$ cat src/rtl/pq_pkg.sv
// Shared types and sizing for the register-array priority queue.
// The empty marker KEYINF is the all-ones key; a slot's valid bit is authoritative.
package pq_pkg;
  localparam int PQ_CAPACITY = 8;
  localparam int KEY_WIDTH   = 8;
  localparam int VAL_WIDTH   = 8;

  typedef struct packed {
    logic [KEY_WIDTH-1:0] key;
    logic [VAL_WIDTH-1:0] value;
  } kv_t;

  localparam logic [KEY_WIDTH-1:0] KEYINF   = {KEY_WIDTH{1'b1}};
  localparam kv_t                  KV_EMPTY = '{key: KEYINF, value: {VAL_WIDTH{1'b0}}};

  typedef enum logic [1:0] {OP_IDLE = 2'd0, OP_ENQ = 2'd1, OP_DEQ = 2'd2, OP_REP = 2'd3} op_e;
  typedef enum logic [1:0] {SEL_HOLD = 2'd0, SEL_LEFT = 2'd1, SEL_RIGHT = 2'd2, SEL_KVI = 2'd3} sel_e;
endpackage

$ cat src/rtl/pq_if.sv
// Bus between a priority queue and its user; dev is the queue side, tb the driver side.
interface pq_if (input logic clk);
  import pq_pkg::*;
  logic rst_n;
  logic enq;
  logic deq;
  kv_t  kvi;
  kv_t  kvo;
  logic full;
  logic empty;
  logic busy;

  modport dev (input clk, rst_n, enq, deq, kvi, output kvo, full, empty, busy);
  modport tb  (input clk, kvo, full, empty, busy, output rst_n, enq, deq, kvi);
endinterface

$ cat src/rtl/ra_pq_cell.sv
// One queue slot: key/value register, valid bit, and the shift/insert selection.
// o_gt means "this slot sits at or after the insert point for i_kvi".
module ra_pq_cell
  import pq_pkg::*;
#(
  parameter bit IS_HEAD = 1'b0
) (
  input  logic i_clk,
  input  logic i_rst_n,
  input  op_e  i_op,
  input  kv_t  i_kvi,
  input  kv_t  i_kv_left,
  input  logic i_valid_left,
  input  logic i_gt_left,
  input  kv_t  i_kv_right,
  input  logic i_valid_right,
  input  logic i_gt_right,
  output kv_t  o_kv,
  output logic o_valid,
  output logic o_gt
);
  kv_t  r_kv;
  logic r_valid;
  sel_e w_sel;
  kv_t  w_kv_nxt;
  logic w_valid_nxt;

  assign o_gt    = !r_valid || (r_kv.key > i_kvi.key);
  assign o_kv    = r_kv;
  assign o_valid = r_valid;

  // Replace: the head is leaving, so insertion is judged against the right neighbour.
  always_comb begin
    w_sel = SEL_HOLD;
    case (i_op)
      OP_ENQ: begin
        if (o_gt) begin
          w_sel = i_gt_left ? SEL_LEFT : SEL_KVI;
        end else begin
          w_sel = SEL_HOLD;
        end
      end
      OP_DEQ: w_sel = SEL_RIGHT;
      OP_REP: begin
        if (!i_gt_right) begin
          w_sel = SEL_RIGHT;
        end else if (IS_HEAD || !o_gt) begin
          w_sel = SEL_KVI;
        end else begin
          w_sel = SEL_HOLD;
        end
      end
      default: w_sel = SEL_HOLD;
    endcase
  end

  // Next-state mux for slot contents.
  always_comb begin
    w_kv_nxt    = r_kv;
    w_valid_nxt = r_valid;
    case (w_sel)
      SEL_LEFT: begin
        w_kv_nxt    = i_kv_left;
        w_valid_nxt = i_valid_left;
      end
      SEL_RIGHT: begin
        w_kv_nxt    = i_kv_right;
        w_valid_nxt = i_valid_right;
      end
      SEL_KVI: begin
        w_kv_nxt    = i_kvi;
        w_valid_nxt = 1'b1;
      end
      default: begin
        w_kv_nxt    = r_kv;
        w_valid_nxt = r_valid;
      end
    endcase
  end

  // Slot state register.
  always_ff @(posedge i_clk or negedge i_rst_n) begin
    if (!i_rst_n) begin
      r_kv    <= KV_EMPTY;
      r_valid <= 1'b0;
    end else begin
      r_kv    <= w_kv_nxt;
      r_valid <= w_valid_nxt;
    end
  end
endmodule

$ cat src/rtl/ra_pq_r.sv
// Register-array min priority queue: sorted slot chain with the minimum at slot 0.
// Enqueue, dequeue and replace each complete in a single clock edge.
module ra_pq_r
  import pq_pkg::*;
(
  pq_if.dev bus
);
  kv_t  w_kv    [PQ_CAPACITY];
  logic [PQ_CAPACITY-1:0] w_valid;
  logic [PQ_CAPACITY-1:0] w_gt;
  op_e  w_op;

  // Replace on an empty queue degenerates to enqueue; a full queue rejects plain enqueue.
  always_comb begin
    w_op = OP_IDLE;
    if (bus.enq && bus.deq && w_valid[0]) begin
      w_op = OP_REP;
    end else if (bus.enq && !w_valid[PQ_CAPACITY-1]) begin
      w_op = OP_ENQ;
    end else if (bus.deq && !bus.enq && w_valid[0]) begin
      w_op = OP_DEQ;
    end else begin
      w_op = OP_IDLE;
    end
  end

  for (genvar gi = 0; gi < PQ_CAPACITY; gi++) begin : g_cell
    kv_t  w_kv_left;
    logic w_valid_left;
    logic w_gt_left;
    kv_t  w_kv_right;
    logic w_valid_right;
    logic w_gt_right;

    if (gi == 0) begin : g_first
      assign w_kv_left    = KV_EMPTY;
      assign w_valid_left = 1'b0;
      assign w_gt_left    = 1'b0;
    end else begin : g_mid_l
      assign w_kv_left    = w_kv[gi-1];
      assign w_valid_left = w_valid[gi-1];
      assign w_gt_left    = w_gt[gi-1];
    end

    // Past the tail there is an implicit invalid slot.
    if (gi == PQ_CAPACITY-1) begin : g_last
      assign w_kv_right    = KV_EMPTY;
      assign w_valid_right = 1'b0;
      assign w_gt_right    = 1'b1;
    end else begin : g_mid_r
      assign w_kv_right    = w_kv[gi+1];
      assign w_valid_right = w_valid[gi+1];
      assign w_gt_right    = w_gt[gi+1];
    end

    ra_pq_cell #(.IS_HEAD(gi == 0)) u_cell (
      .i_clk        (bus.clk),
      .i_rst_n      (bus.rst_n),
      .i_op         (w_op),
      .i_kvi        (bus.kvi),
      .i_kv_left    (w_kv_left),
      .i_valid_left (w_valid_left),
      .i_gt_left    (w_gt_left),
      .i_kv_right   (w_kv_right),
      .i_valid_right(w_valid_right),
      .i_gt_right   (w_gt_right),
      .o_kv         (w_kv[gi]),
      .o_valid      (w_valid[gi]),
      .o_gt         (w_gt[gi])
    );
  end

  assign bus.kvo   = w_kv[0];
  assign bus.empty = !w_valid[0];
  assign bus.full  = w_valid[PQ_CAPACITY-1];
  assign bus.busy  = 1'b0;
endmodule

$ cat src/flat_wrapper.sv
// flat-port wrapper written by rule: the top's interface ports become plain ports
module ra_pq_r_flat import pq_pkg::*;
  (clk, bus_rst_n, bus_enq, bus_deq, bus_kvi, bus_kvo, bus_full, bus_empty, bus_busy);
  pq_if bus_i (.clk(clk));
  input wire logic clk;
  input wire logic [$bits(bus_i.rst_n)-1:0] bus_rst_n;
  input wire logic [$bits(bus_i.enq)-1:0] bus_enq;
  input wire logic [$bits(bus_i.deq)-1:0] bus_deq;
  input wire logic [$bits(bus_i.kvi)-1:0] bus_kvi;
  output wire logic [$bits(bus_i.kvo)-1:0] bus_kvo;
  output wire logic [$bits(bus_i.full)-1:0] bus_full;
  output wire logic [$bits(bus_i.empty)-1:0] bus_empty;
  output wire logic [$bits(bus_i.busy)-1:0] bus_busy;
  assign bus_i.rst_n = bus_rst_n;
  assign bus_i.enq = bus_enq;
  assign bus_i.deq = bus_deq;
  assign bus_i.kvi = bus_kvi;
  assign bus_kvo = bus_i.kvo;
  assign bus_full = bus_i.full;
  assign bus_empty = bus_i.empty;
  assign bus_busy = bus_i.busy;
  ra_pq_r u_core (.bus(bus_i));
endmodule
$ cat config.mk
export PLATFORM = ihp-sg13g2
export DESIGN_NAME = ra_pq_r_flat
export DESIGN_NICKNAME = d
export VERILOG_FILES = /design/src/rtl/pq_pkg.sv /design/src/rtl/pq_if.sv /design/src/rtl/ra_pq_cell.sv /design/src/rtl/ra_pq_r.sv /design/src/flat_wrapper.sv
export SDC_FILE = /design/constraint.sdc
export NUM_CORES = 1
export LEC_CHECK = 0
export BUFFER_PORTS_ARGS = -buffer_cell sg13g2_buf_2
export CAP_MARGIN = 20
export CORE_MARGIN = 20
export CORE_UTILIZATION = 30
export CTS_CLUSTER_DIAMETER = 30
export DETAILED_ROUTE_END_ITERATION = 16
export HOLD_SLACK_MARGIN = 0.12
export SLEW_MARGIN = 20
export SYNTH_ARGS = -nofsm -noshare
export SYNTH_HDL_FRONTEND = slang
export SYNTH_SLANG_ARGS = --single-unit
$ cat constraint.sdc
create_clock -name clk -period 1.75 [get_ports clk]
set_clock_uncertainty 0.2 [all_clocks]
set_input_delay 0.2625 -clock clk [delete_from_list [all_inputs] [get_ports clk]]
set_output_delay 0.2625 -clock clk [all_outputs]
set_load 0.02 [all_outputs]
## Yosys cells after proc, flatten, opt, wreduce, memory -nomap -nowiden

Cells that the tools add are included.

- Magnitude comparators: 8
- Equal/unequal tests: 27
- Mux-type cells: 56
- Reduce and logical (&&, ||, !) cells: 30

Operators with widths:

| cell | count |
|---|---|
| $pmux 16 s3 | 8 |
| $gt 8x8->1 | 8 |
| $mux 2 | 31 |
| $pmux 2 s3 | 8 |
| $eq 2x2->1 const B | 18 |
| $pmux 1 s3 | 8 |
| $reduce_bool 3->1 | 8 |
| $eq 2x1->1 const B | 9 |
| $logic_not 1->1 | 9 |
| $logic_or 1x1->1 | 8 |
| $logic_and 1x1->1 | 5 |
| $mux 1 | 1 |

- Bits in registers: 136
- Input port bits: 20
- Output and inout bits: 19
- Word-level logic and storage cells: 145

## Longest topological paths before layout

Gate-level depths: netlist of run 1.

- Depth after elaboration: 10
- Depth in mapped cells: 15
- Mapped depth without buffers: 9

## Modules after synthesis

From an unflattened synthesis of run 1, not the netlist that was laid out.

- Cell total of the unflattened synthesis: 1,356
- Area total of the unflattened synthesis: 19,214.5 sq um

Modules (own cells, without submodules):

| module | times used | cells an instance | area each (sq um) | seq. area each (sq um) |
|---|---|---|---|---|
| ra_pq_cell (u_core.g_cell[1].u_cell ...) | 7 | 166 | 2,366.8 | 832.8 |
| ra_pq_cell (u_core.g_cell[0].u_cell) | 1 | 186 | 2,583.0 | 832.8 |
| ra_pq_r | 1 | 8 | 63.5 | 0.0 |

## Least setup slack after synthesis of run 1

OpenSTA, ideal clock, no wires.

- Kind: input-to-reg
- Start point: in bus_kvi[14]
- End point: reg u_core.g_cell[2].u_cell.r_valid
- Library setup time: 122 ps
- Arrival time: 1,628 ps
- Data required time: 1,428 ps
- Path slack: -200 ps
- Cell stages on the path: 13
- Buffers on the path: 5
- Cells stage by stage: buf_8 -> buf_8 -> buf_2 -> xnor2_1 -> nor4_1 -> a221oi_1 -> nor2_1 -> nand2_1 -> o21ai_1 -> buf_4 -> buf_8 -> mux2_1 -> mux2_1

- Cells in the longest elaborated chain, start to end: 7
- Elaborated cells on any way between the ends: 16
- Those cells by class: 3 x order compare; 3 x eq/ne; 6 x mux; 4 x reduce/logical

Ends and longest elaborated chain:

| what | line | text |
|---|---|---|
| start: declaration | flat_wrapper.sv:9 | `input wire logic [$bits(bus_i.kvi)-1:0] bus_kvi;` |
| $gt 8x8->1 | ra_pq_cell.sv:28 | `assign o_gt = !r_valid \|\| (r_kv.key > i_kvi.key);` |
| $logic_or 1x1->1 | ra_pq_cell.sv:28 |  |
| $mux 2, on equally long branches | ra_pq_cell.sv:47, ra_pq_cell.sv:38 |  |
| $mux 2, on equally long branches | ra_pq_cell.sv:45, ra_pq_cell.sv:37 |  |
| $pmux 2 s3 * | ra_pq_cell.sv:35 | `case (i_op)` |
| $eq 2x2->1 / $eq 2x1->1 (equally long branches) | ra_pq_cell.sv:61 | `case (w_sel)` |
| $pmux 1 s3 / $reduce_bool 3->1 (equally long branches) | - |  |
| end signal: assignment | ra_pq_cell.sv:88 | `r_valid <= w_valid_nxt;` |
| end: declaration | ra_pq_cell.sv:23 | `logic r_valid;` |

Mark *: on every way between the ends. The rest lies on a longest branch, timed or not.
A chain may end at the register's enable or synchronous reset.

## Worst setup path after layout of run 1

- Start point: reg u_core.g_cell[4].u_cell.r_kv, in the netlist u_core.g_cell[4].u_cell.o_kv[8]
- End point: reg u_core.g_cell[3].u_cell.r_kv, in the netlist u_core.g_cell[3].u_cell.o_kv[11]

- Cells in the longest elaborated chain, start to end: 6
- Elaborated cells on any way between the ends: 9
- Those cells by class: 1 x order compare; 3 x eq/ne; 3 x mux; 2 x reduce/logical

Ends and longest elaborated chain:

| what | line | text |
|---|---|---|
| start: declaration | ra_pq_cell.sv:22 | `kv_t r_kv;` |
| start signal: assignment | ra_pq_cell.sv:87 | `r_kv <= w_kv_nxt;` |
| $gt 8x8->1 * | ra_pq_cell.sv:28 |  |
| $logic_or 1x1->1 * | ra_pq_cell.sv:28 |  |
| $mux 2 * | ra_pq_cell.sv:45 | `if (!i_gt_right) begin` |
| $pmux 2 s3 * | ra_pq_cell.sv:35 |  |
| $eq 2x2->1 / $eq 2x1->1 (equally long branches) | ra_pq_cell.sv:61 |  |
| $pmux 16 s3 / $reduce_bool 3->1 (equally long branches) | - |  |
| end signal: assignment | ra_pq_cell.sv:87 |  |
| end: declaration | ra_pq_cell.sv:22 |  |

Marked as above.

==> impl_summary.log, run 1 <==
INFO  metric max_cap_viol_count = 0
INFO  metric hold_viol = 0
INFO  metric netlist_area_pre_place = 16,530 um^2
INFO  metric dieHeight = 274.8 um
INFO  metric crit_path_max_fanout = 8
INFO  metric worst_ir_drop_vdd = 0.008280 V
INFO  metric synth_top_cell_by_area = dfrbpq_1
INFO  metric comb_power_share = 37.7%
INFO  metric grt_first_pass_wirelength = 60,190 um
INFO  metric worstSetupStartpointType = flop
INFO  metric combined_global_route_utilization_of_all_metal_layers = 6.591%
INFO  metric register_bit_count_reported_by_yosys = 136
INFO  metric route.final.wire_length = 38,330 um
INFO  metric grt_overflow_total = 0
INFO  metric drc_errors = 0
INFO  metric antenna_violations_before_repair = 0
INFO  metric share_seq_of_total_power = 40.3%
INFO  metric grt_setup_unrepaired = true
INFO  metric max_clk_rate = 509.0 MHz
INFO  metric yosys.cell_types.count = 36
INFO  metric hpwl = 28,810 um
INFO  metric start_util = 30.61%
INFO  metric synth_common_cells = dfrbpq_1, inv_1, a22oi_1
INFO  metric synth-seq-area-share = 40.31%
INFO  metric internal_pwr_total = 0.01266 W
INFO  metric dieArea = 75,490 um^2
INFO  metric ctsRootBufferMaster = buf_8
INFO  metric status = finished, violations left
INFO  metric port-buffer-count = 37
INFO  metric criticalPathCategory = reg -> reg
INFO  metric clk_pin_slew_worst_paths = 0.03 ns
INFO  metric period_share = 112.3%
INFO  metric detailedRoute.firstIterationViolations = 415
INFO  metric whs = 0.1191 ns
INFO  metric crit_arrival = 2.01 ns
INFO  metric design_power_total = 0.01773 W
INFO  metric grt_pass1_vias = 8,897
INFO  metric post-synth-top-area-fraction = 40.31%
INFO  metric antenna-diode-count = 0
INFO  metric tritoncts = done
INFO  metric drive_gt1_share = 23.14%
INFO  metric drt-metal2-wl = 19,430 um
INFO  metric avgViaCountPerCell = 6.334
INFO  metric netSwitchingPower = 0.005070 W
INFO  metric grt_start_max_net_pins = 17
INFO  metric postRouteAntennaNets = 0
INFO  metric max-slew-margin-rel = 89.35%
INFO  metric core-area = 54,010 um^2
INFO  metric length_of_routed_metal4_wiring = 1066 um
INFO  metric finalCriticalPeriod = 1.965 ns
INFO  metric vias = 8,621
INFO  metric whs_path_depth = 2
INFO  metric top_level_ports = 39
INFO  metric synth.net_count = 990
INFO  metric critical_path.max_stage_delay = 0.24 ns
INFO  metric pins_over_their_fanout_limit = 1
INFO  metric layout-area-overhead-vs-synth = 31.62%
INFO  metric cpMostUsedCell = buf_2
INFO  metric cts_inserted_buffers = 49
INFO  metric finish.net_count = 1,375
INFO  metric row_count = 61
INFO  metric wire_per_inst = 28.17 um
INFO  metric setup_violations = 133
INFO  metric worst_pin_slew = 0.2670 ns
INFO  metric yosys_warnings = 1
INFO  metric switching_share = 28.59%
INFO  metric syn_area_per_cell = 17.04 um^2
INFO  metric violations_in_the_final_reports = fanout limit, setup timing
INFO  metric synth_ff_type = dfrbpq_1
INFO  metric weighted_congestion_at_the_end_of_routability_driven_global_placement = 0.5108
INFO  metric number_of_iterations_in_the_first_detailed_routing_pass = 5
INFO  metric die_w = 274.8 um
INFO  metric inserted_tap_cell_count = 0
INFO  metric cts_buffer_depth = 3
INFO  metric finalCoreUtilization = 40.29%
INFO  metric p_clk_share = 22.1%
INFO  metric post-place-ws = -0.5548 ns
INFO  metric synthesis.instances = 970
INFO  metric worst_skew_pair.late_latency = 0.37 ns
INFO  metric cp_cell_sequence = xor2_1 > nand3_1 > nor4_1 > buf_2 > nand2_1 > o21ai_1 > buf_2 > nand2_2 > buf_1 > a22oi_1 > buf_8 > mux4_1
INFO  metric metal3RoutedLength = 17,830 um
INFO  metric finalMaxSlewViolations = 0
INFO  metric kind_of_end_point_of_the_critical_path = flop
INFO  metric cp.required = 1.80 ns
INFO  metric leakagePower = 2193 nW
INFO  metric setup_ws = -0.2146 ns
INFO  metric post-synth-top-count-cell = dfrbpq_1
INFO  metric synth_top_cells_by_area = dfrbpq_1, mux4_1, a22oi_1
INFO  metric critical_path.slowest_cell = mux4_1
INFO  metric reg2reg_depth = 12
INFO  metric hold_path_class = reg -> reg
INFO  metric htree_num_levels = 5
INFO  metric cts_num_sinks = 136
INFO  metric p_per_area = 814.9 nW/um^2
[kinds of logic after synthesis]
group / after synthesis / share of synthesized area [%]
AO/OA/AOI/OAI: 268 / 17.43
other: 1 / 0.04391
XOR/XNOR: 46 / 4.039
flip-flops: 136 / 40.31
buffers and inverters: 191 / 11.08
multiplexers: 90 / 14.71
AND/OR/NAND/NOR: 238 / 12.39
[routing by layer]
metal | part of all wire (%) | vias up | GRT usage (%)
Metal1 | - | 4396 | -
Metal2 | 51 | 3993 | 15.41
Metal3 | 47 | 230 | 11.27
Metal4 | 2.8 | 2 | 0.07932
Metal5 | 0.0078 | - | 0
[area by class of cell]
cell class                 instances  area [um^2]
clock buffer                      49         1504
clock inverter                     8        43.55
inverter                          89        488.1
sequential                       136         6692
tie                                1        7.258
timing repair buffer             436         4710
fill                            3261        32250
multi-input combinational        642         8315
[power by group through the flow]
stage | registers [W] | logic (W) | clock network, W
3_5_place_dp | 0.00712 | 0.00583 | 0
6_report | 0.00714 | 0.00668 | 0.00391
5_1_grt | 0.00726 | 0.00726 | 0.00407
3_3_place_gp | 0.00711 | 0.00569 | 0
4_1_cts | 0.00713 | 0.00638 | 0.00392
2_1_floorplan | 0.00690 | 0.00418 | 0
[cells in the final DEF (no fill, tap or decap), types with 2 or more instances in the layout]
cell and instances:
a21o_1 21, a21oi_1 27, a21oi_2 31, a221oi_1 30
a22oi_1 85, and2_1 15, and3_1 3, and4_1 3
buf_1 234, buf_16 19, buf_2 98, buf_4 18
buf_8 84, dfrbpq_1 120, dfrbpq_2 16, dlygate4sd3_1 32
inv_1 95, inv_2 2, mux2_1 49, mux4_1 40
nand2_1 44, nand2_2 22, nand2b_1 11, nand3_1 30
nand4_1 7, nor2_1 47, nor2_2 10, nor2b_2 2
nor3_1 14, nor3_2 4, nor4_1 2, nor4_2 6
o21ai_1 74, or2_1 13, or3_1 2, xnor2_1 24
xor2_1 22
[metrics by stage]
step	area (um^2)	TNS (ns)	std cells
3_5_place_dp	18830	-58.76	1237
4_1_cts	21460	-15.13	1347
5_1_grt	21760	-35.92	1361
2_1_floorplan	17210	-9.299	970
6_report	21760	-19.49	1361
3_3_place_gp	18830	-55.23	1237
[worst max-delay path: cells and delay by family, from the launching register on]
kind,cells,cell delay (ns)
buf+inv,4,0.49
flops,1,0.19
mux,1,0.24
compound gates,2,0.23
xor+xnor,1,0.10
simple gates,4,0.38
[flip-flops by register name, summed over array words and instances, names as in the netlist]
signal and flops:
u_core.g_cell.u_cell.o_kv 128, u_core.g_cell.u_cell.o_valid 8
[timing repair]
action | in CTS | in global routing
setup buffers | 24 | 16
hold buffers | 32 | 0
endpoints found under the hold margin | 87 | 0
setup endpoints to repair | 129 | 134
pin swaps | 105 | 43
gates resized for setup | 73 | 31
[final timing paths]
path / to / from / slack [ns]
hold / removal: u_core.g_cell[6].u_cell.o_kv[0] / u_core.g_cell[6].u_cell.o_kv[0] / 0.12
hold reg to reg: u_core.g_cell[6].u_cell.o_kv[0] / u_core.g_cell[6].u_cell.o_kv[0] / 0.12
setup reg to reg: u_core.g_cell[3].u_cell.o_kv[11] / u_core.g_cell[4].u_cell.o_kv[8] / -0.21
setup / recovery: u_core.g_cell[3].u_cell.o_kv[11] / u_core.g_cell[4].u_cell.o_kv[8] / -0.21
max in group asynchronous: u_core.g_cell[5].u_cell.o_kv[12] / bus_rst_n / 0.51
min in group asynchronous: u_core.g_cell[3].u_cell.o_kv[0] / bus_rst_n / 0.32
Note: power is estimated with default switching activity, not from simulation.
==> run 2, diff against run 1 <==
RECOVER_POWER = 25   (was default)
==> impl_summary.log, run 2 (synthesis results as in run 1) <==
INFO  metric status = finished, violations left
INFO  metric violations_in_the_final_reports = fanout limit, setup timing
INFO  metric layout_cells_excl_fill = 1,361
INFO  metric crit_path_max_fanout = 8
INFO  metric antenna_violations_before_repair = 0
INFO  metric dieHeight = 274.8 um
INFO  metric internal_pwr_total = 0.01266 W
INFO  metric start_util = 30.61%
INFO  metric drc_errors = 0
INFO  metric drive_gt1_share = 22.70%
INFO  metric grt_pass1_vias = 8,897
INFO  metric multiInputGateArea = 8315 um^2
INFO  metric dieArea = 75,490 um^2
INFO  metric worst_skew_pair.late_latency = 0.37 ns
INFO  metric grt_setup_unrepaired = true
INFO  metric ff_latch_area = 6692 um^2
INFO  metric netSwitchingPower = 0.005066 W
INFO  metric criticalPathCategory = reg -> reg
INFO  metric whs_path_depth = 2
INFO  metric timing.rr.start = u_core.g_cell[4].u_cell.o_kv[8]
INFO  metric hpwl = 28,810 um
INFO  metric finish.net_count = 1,375
INFO  metric grt_overflow_total = 0
INFO  metric share_seq_of_total_power = 40.3%
INFO  metric detailedRoute.firstIterationViolations = 409
INFO  metric ctsRootBufferMaster = buf_8
INFO  metric hold_path_startpoint = u_core.g_cell[6].u_cell.o_kv[0]
INFO  metric wire_per_inst = 28.16 um
INFO  metric postLayoutCellArea = 21,750 um^2
INFO  metric number_of_placed_instances_taps_included = 1,237
INFO  metric worstSetupStartpointType = flop
INFO  metric max_clk_rate = 509.2 MHz
INFO  metric postRouteAntennaNets = 0
INFO  metric finalCriticalPeriod = 1.964 ns
INFO  metric p_per_area = 815.0 nW/um^2
INFO  metric cp_cell_sequence = xor2_1 > nand3_1 > nor4_1 > buf_2 > nand2_1 > o21ai_1 > buf_2 > nand2_2 > buf_1 > a22oi_1 > buf_8 > mux4_1
INFO  metric tritoncts = done
INFO  metric worst_ir_drop_vdd = 0.008284 V
INFO  metric weighted_congestion_at_the_end_of_routability_driven_global_placement = 0.5108
INFO  metric route.final.wire_length = 38,320 um
INFO  metric length_of_routed_metal4_wiring = 1050 um
INFO  metric most-common-layout-cells = buf_1, dfrbpq_1, inv_1
INFO  metric core-area = 54,010 um^2
INFO  metric top_level_ports = 39
INFO  metric clk_pin_slew_worst_paths = 0.03 ns
INFO  metric switching_share = 28.58%
INFO  metric port-buffer-count = 37
INFO  metric reg2reg_depth = 12
INFO  metric leakagePower = 2194 nW
INFO  metric die_w = 274.8 um
INFO  metric inserted_tap_cell_count = 0
INFO  metric drt-metal2-wl = 19,440 um
INFO  metric critical_path.max_stage_delay = 0.24 ns
INFO  metric avgViaCountPerCell = 6.327
INFO  metric combined_global_route_utilization_of_all_metal_layers = 6.591%
INFO  metric vias = 8,611
INFO  metric cpMostUsedCell = buf_2
INFO  metric largest_register_ff_count = 128
INFO  metric final.fill_count = 3,260
INFO  metric cts_num_sinks = 136
INFO  metric worst_pin_slew = 0.2670 ns
INFO  metric htree_num_levels = 5
INFO  metric cts_inserted_buffers = 49
INFO  metric comb_power_share = 37.7%
INFO  metric period_share = 112.2%
INFO  metric critical_path.reg2reg.endpoint = u_core.g_cell[3].u_cell.o_kv[11]
INFO  metric grt_start_max_net_pins = 17
INFO  metric critical_path.slowest_cell = mux4_1
INFO  metric grt_first_pass_wirelength = 60,190 um
INFO  metric hold_path_class = reg -> reg
INFO  metric max-slew-margin-rel = 89.35%
INFO  metric setup_ws = -0.2140 ns
INFO  metric max_cap_viol_count = 0
INFO  metric reg2reg_setup_slack = -0.21 ns
INFO  metric layout-area-overhead-vs-synth = 31.55%
INFO  metric cts_buffer_depth = 3
INFO  metric setup_violations = 133
INFO  metric crit_arrival = 2.01 ns
INFO  metric number_of_iterations_in_the_first_detailed_routing_pass = 5
INFO  metric place_area = 18,830 um^2
INFO  metric p_clk_share = 22.1%
INFO  metric pins_over_their_fanout_limit = 1
INFO  metric kind_of_end_point_of_the_critical_path = flop
INFO  metric cp.required = 1.80 ns
INFO  metric mostFrequentLayoutCell = buf_1
INFO  metric antenna-diode-count = 0
INFO  metric metal3RoutedLength = 17,830 um
INFO  metric holdPathEnd = u_core.g_cell[6].u_cell.o_kv[0]
INFO  metric hold_viol = 0
INFO  metric row_count = 61
INFO  metric finalMaxSlewViolations = 0
run 2: stage by stage:
step	setup TNS, ns	power, W	util [%]	setup slack, ns	hold slack (ns)
2_1_floorplan	-9.299	0.01108	-	-0.1710	0.07506
5_1_grt	-35.92	0.01859	40.27	-0.3486	0.1321
3_3_place_gp	-55.23	0.01280	34.86	-0.4967	0.09227
3_5_place_dp	-58.76	0.01295	34.86	-0.5548	0.09373
4_1_cts	-15.13	0.01743	39.73	-0.1688	0.1223
6_report	-19.41	0.01773	40.27	-0.2140	0.1191
run 2: area by class of cell:
cell class              instances  share of cell area (%)
flip-flops and latches        136                   30.77
repair buffers                436                   21.61
tie cells                       1                 0.03337
clock inverters                 8                  0.2002
clock buffers                  49                   6.916
multi-input cells             642                   38.23
inverters                      89                   2.244
run 2: how the worst max path moves through the flow:
| stage | from | endpoint | cells past startpoint |
|---|---|---|---|
| finish | u_core.g_cell[4].u_cell.o_kv[8] | u_core.g_cell[3].u_cell.o_kv[11] | 12 |
| global route | u_core.g_cell[4].u_cell.o_kv[9] | u_core.g_cell[3].u_cell.o_kv[1] | 11 |
| CTS | u_core.g_cell[5].u_cell.o_kv[9] | u_core.g_cell[5].u_cell.o_kv[12] | 13 |
| detailed placement | bus_kvi[11] | u_core.g_cell[4].u_cell.o_kv[6] | 12 |
| global placement | bus_kvi[11] | u_core.g_cell[4].u_cell.o_kv[10] | 11 |
| floorplan | bus_kvi[15] | u_core.g_cell[6].u_cell.o_kv[14] | 11 |
run 2: worst max-delay path: cells and delay by family (launching register included):
kind	cells	cell delay [ns]
xor gates and xnor gates	1	0.10
buffers and inverters	4	0.49
and+or+nand+nor	4	0.38
muxes	1	0.24
AOI/OAI and AO/OA	2	0.23
DFF	1	0.19
run 2: metal layers:
metal	part of all wire [%]	global-route usage, %
Metal3	47	11.27
Metal4	2.7	0.07932
Metal2	51	15.41
Metal5	0.0078	0
run 2: power by group through the flow:
stage	logic, W	clock network, W	registers, W
floorplan	0.00418	0	0.00690
global placement	0.00569	0	0.00711
detailed placement	0.00583	0	0.00712
CTS	0.00638	0.00392	0.00713
global route	0.00725	0.00407	0.00726
finish	0.00668	0.00391	0.00714
run 2: repair_timing:
item                                   in CTS  in global routing
hold buffers                               32                  0
endpoints found under the hold margin      87                  0
pin swaps                                 105                 43
setup buffers                              24                 16
gates resized for setup                    73                 31
setup endpoints to repair                 129                134
==> run 3, diff against run 2 <==
--- a/constraint.sdc
+++ b/constraint.sdc
@@ -4,2 +4,2 @@
 set_output_delay 0.2625 -clock clk [all_outputs]
-set_load 0.02 [all_outputs]
+set_load 0.01 [all_outputs]
==> impl_summary.log, run 3 (synthesis results as in run 1) <==
INFO  metric timing.setup.tns = -19.31 ns
INFO  metric crit_arrival = 2.01 ns
INFO  metric clk_pin_slew_worst_paths = 0.03 ns
INFO  metric htree_num_levels = 5
INFO  metric max_cap_viol_count = 0
INFO  metric cp_cell_sequence = a22oi_1 > o21ai_1 > a22oi_1 > o21ai_1 > buf_1 > nand3_1 > buf_1 > nor3_2 > nor2_2 > buf_2 > a221oi_1 > mux2_1
INFO  metric layout_cells_excl_fill = 1,350
INFO  metric finalMaxSlewViolations = 0
INFO  metric pins_over_their_fanout_limit = 1
INFO  metric dieHeight = 274.8 um
INFO  metric tritoncts = done
INFO  metric p_per_area = 807.3 nW/um^2
INFO  metric critical_path.max_stage_delay = 0.22 ns
INFO  metric share_seq_of_total_power = 40.3%
INFO  metric setup_violations = 134
INFO  metric grt_overflow_total = 0
INFO  metric mostFrequentLayoutCell = buf_1
INFO  metric length_of_routed_metal4_wiring = 1246 um
INFO  metric number_of_iterations_in_the_first_detailed_routing_pass = 4
INFO  metric antenna_violations_before_repair = 0
INFO  metric final.fill_count = 3,271
INFO  metric worst_skew_pair.late_latency = 0.38 ns
INFO  metric layout-area-overhead-vs-synth = 32.51%
INFO  metric cts_num_sinks = 136
INFO  metric worst_pin_slew = 0.2799 ns
INFO  metric finalCoreUtilization = 40.56%
INFO  metric most-common-layout-cells = buf_1, dfrbpq_1, inv_1
INFO  metric hold_path_class = reg -> reg
INFO  metric drt-metal2-wl = 19,600 um
INFO  metric avgViaCountPerCell = 6.329
INFO  metric internal_pwr_total = 0.01266 W
INFO  metric period_share = 111.5%
INFO  metric vias = 8,544
INFO  metric p_clk_share = 22.1%
INFO  metric status = finished, violations left
INFO  metric cp.required = 1.81 ns
INFO  metric grt_start_max_net_pins = 17
INFO  metric finalCriticalPeriod = 1.951 ns
INFO  metric dieArea = 75,490 um^2
INFO  metric comb_power_share = 37.5%
INFO  metric antenna-diode-count = 0
INFO  metric grt_pass1_vias = 8,932
INFO  metric core-area = 54,010 um^2
INFO  metric netSwitchingPower = 0.005027 W
INFO  metric weighted_congestion_at_the_end_of_routability_driven_global_placement = 0.5055
INFO  metric max-slew-margin-rel = 88.84%
INFO  metric grt_setup_unrepaired = true
INFO  metric top_level_ports = 39
INFO  metric worstSetupStartpointType = flop
INFO  metric max_clk_rate = 512.5 MHz
INFO  metric ctsRootBufferMaster = buf_8
INFO  metric finish.net_count = 1,364
INFO  metric row_count = 61
INFO  metric crit_path_max_fanout = 5
INFO  metric port-buffer-count = 37
INFO  metric violations_in_the_final_reports = fanout limit, setup timing
INFO  metric criticalPathCategory = reg -> reg
INFO  metric leakagePower = 2190 nW
INFO  metric post-place-ws = -0.6083 ns
INFO  metric cts_buffer_depth = 3
INFO  metric drive_gt1_share = 23.04%
INFO  metric grt_first_pass_wirelength = 60,570 um
INFO  metric number_of_placed_instances_taps_included = 1,215
INFO  metric die_w = 274.8 um
INFO  metric detailedRoute.firstIterationViolations = 422
INFO  metric cts_inserted_buffers = 49
INFO  metric wire_per_inst = 28.44 um
INFO  metric kind_of_end_point_of_the_critical_path = flop
INFO  metric combined_global_route_utilization_of_all_metal_layers = 6.702%
INFO  metric design_power_total = 0.01769 W
INFO  metric hold_viol = 0
INFO  metric setup_ws = -0.2013 ns
INFO  metric inserted_tap_cell_count = 0
INFO  metric hpwl = 28,320 um
INFO  metric critical_path.slowest_cell = o21ai_1
INFO  metric start_util = 30.61%
INFO  metric postRouteAntennaNets = 0
INFO  metric worst_ir_drop_vdd = 0.01574 V
INFO  metric metal3RoutedLength = 17,540 um
INFO  metric largest_register_ff_count = 128
INFO  metric drc_errors = 0
INFO  metric switching_share = 28.42%
INFO  metric route.final.wire_length = 38,390 um
-- run 3: layout make-up --
class,instances,area (um^2),area share [%]
clock inverter,8,43.55,0.1988
multi-input combinational,642,8384,38.27
tie,1,7.258,0.03313
sequential,136,6679,30.49
inverter,89,488.1,2.228
timing repair buffer,425,4801,21.91
clock buffer,49,1504,6.866
-- run 3: routing by layer --
metal   share of wire [%]  vias up  GRT usage, %
Metal5                  0        -             0
Metal4                3.2        0       0.02833
Metal3                 46      220         11.18
Metal2                 51     3953         16.07
Metal1                  -     4371             -
-- run 3: final timing paths --
check / startpoint / endpoint / slack (ns) / cells after the start
max in group asynchronous: bus_rst_n / u_core.g_cell[5].u_cell.o_kv[10] / 0.23 / 5
min: u_core.g_cell[1].u_cell.o_kv[1] / u_core.g_cell[1].u_cell.o_kv[1] / 0.12 / 2
min in group asynchronous: bus_rst_n / u_core.g_cell[1].u_cell.o_kv[3] / 0.41 / 2
max: u_core.g_cell[5].u_cell.o_kv[9] / u_core.g_cell[6].u_cell.o_kv[15] / -0.20 / 12
max reg2reg: u_core.g_cell[5].u_cell.o_kv[9] / u_core.g_cell[6].u_cell.o_kv[15] / -0.20 / 12
min reg2reg: u_core.g_cell[1].u_cell.o_kv[1] / u_core.g_cell[1].u_cell.o_kv[1] / 0.12 / 2
-- run 3: power groups by stage --
stage | clock [W] | combinational (W) | sequential [W]
after global placement | 0 | 0.00562 | 0.00710
after detailed placement | 0 | 0.00573 | 0.00712
final | 0.00392 | 0.00664 | 0.00713
after global routing | 0.00409 | 0.00723 | 0.00727
after CTS | 0.00392 | 0.00633 | 0.00712
after floorplan | 0 | 0.00417 | 0.00687
-- run 3: through the flow --
step	area, um^2	hold WS, ns
finish	21910	0.1227
global route	21910	0.1388
CTS	21630	0.1234
detailed placement	18850	0.08957
global placement	18850	0.08604
floorplan	17270	0.07506
-- run 3: critical path: cells and delay by family (launching register included) --
kind / cells / cell delay [ns]
and+or+nand+nor: 3 / 0.32
buffers and inverters: 3 / 0.34
muxes: 1 / 0.13
DFF: 1 / 0.20
AOI/OAI and AO/OA: 5 / 0.64
-- run 3: timing repair --
action | in CTS | in global routing
cloned | 0 | 0
setup endpoints to repair | 134 | 134
resized for setup | 63 | 36
pin swaps | 104 | 47
endpoints found under the hold margin | 94 | 0
hold buffers | 35 | 0
setup buffers | 30 | 17
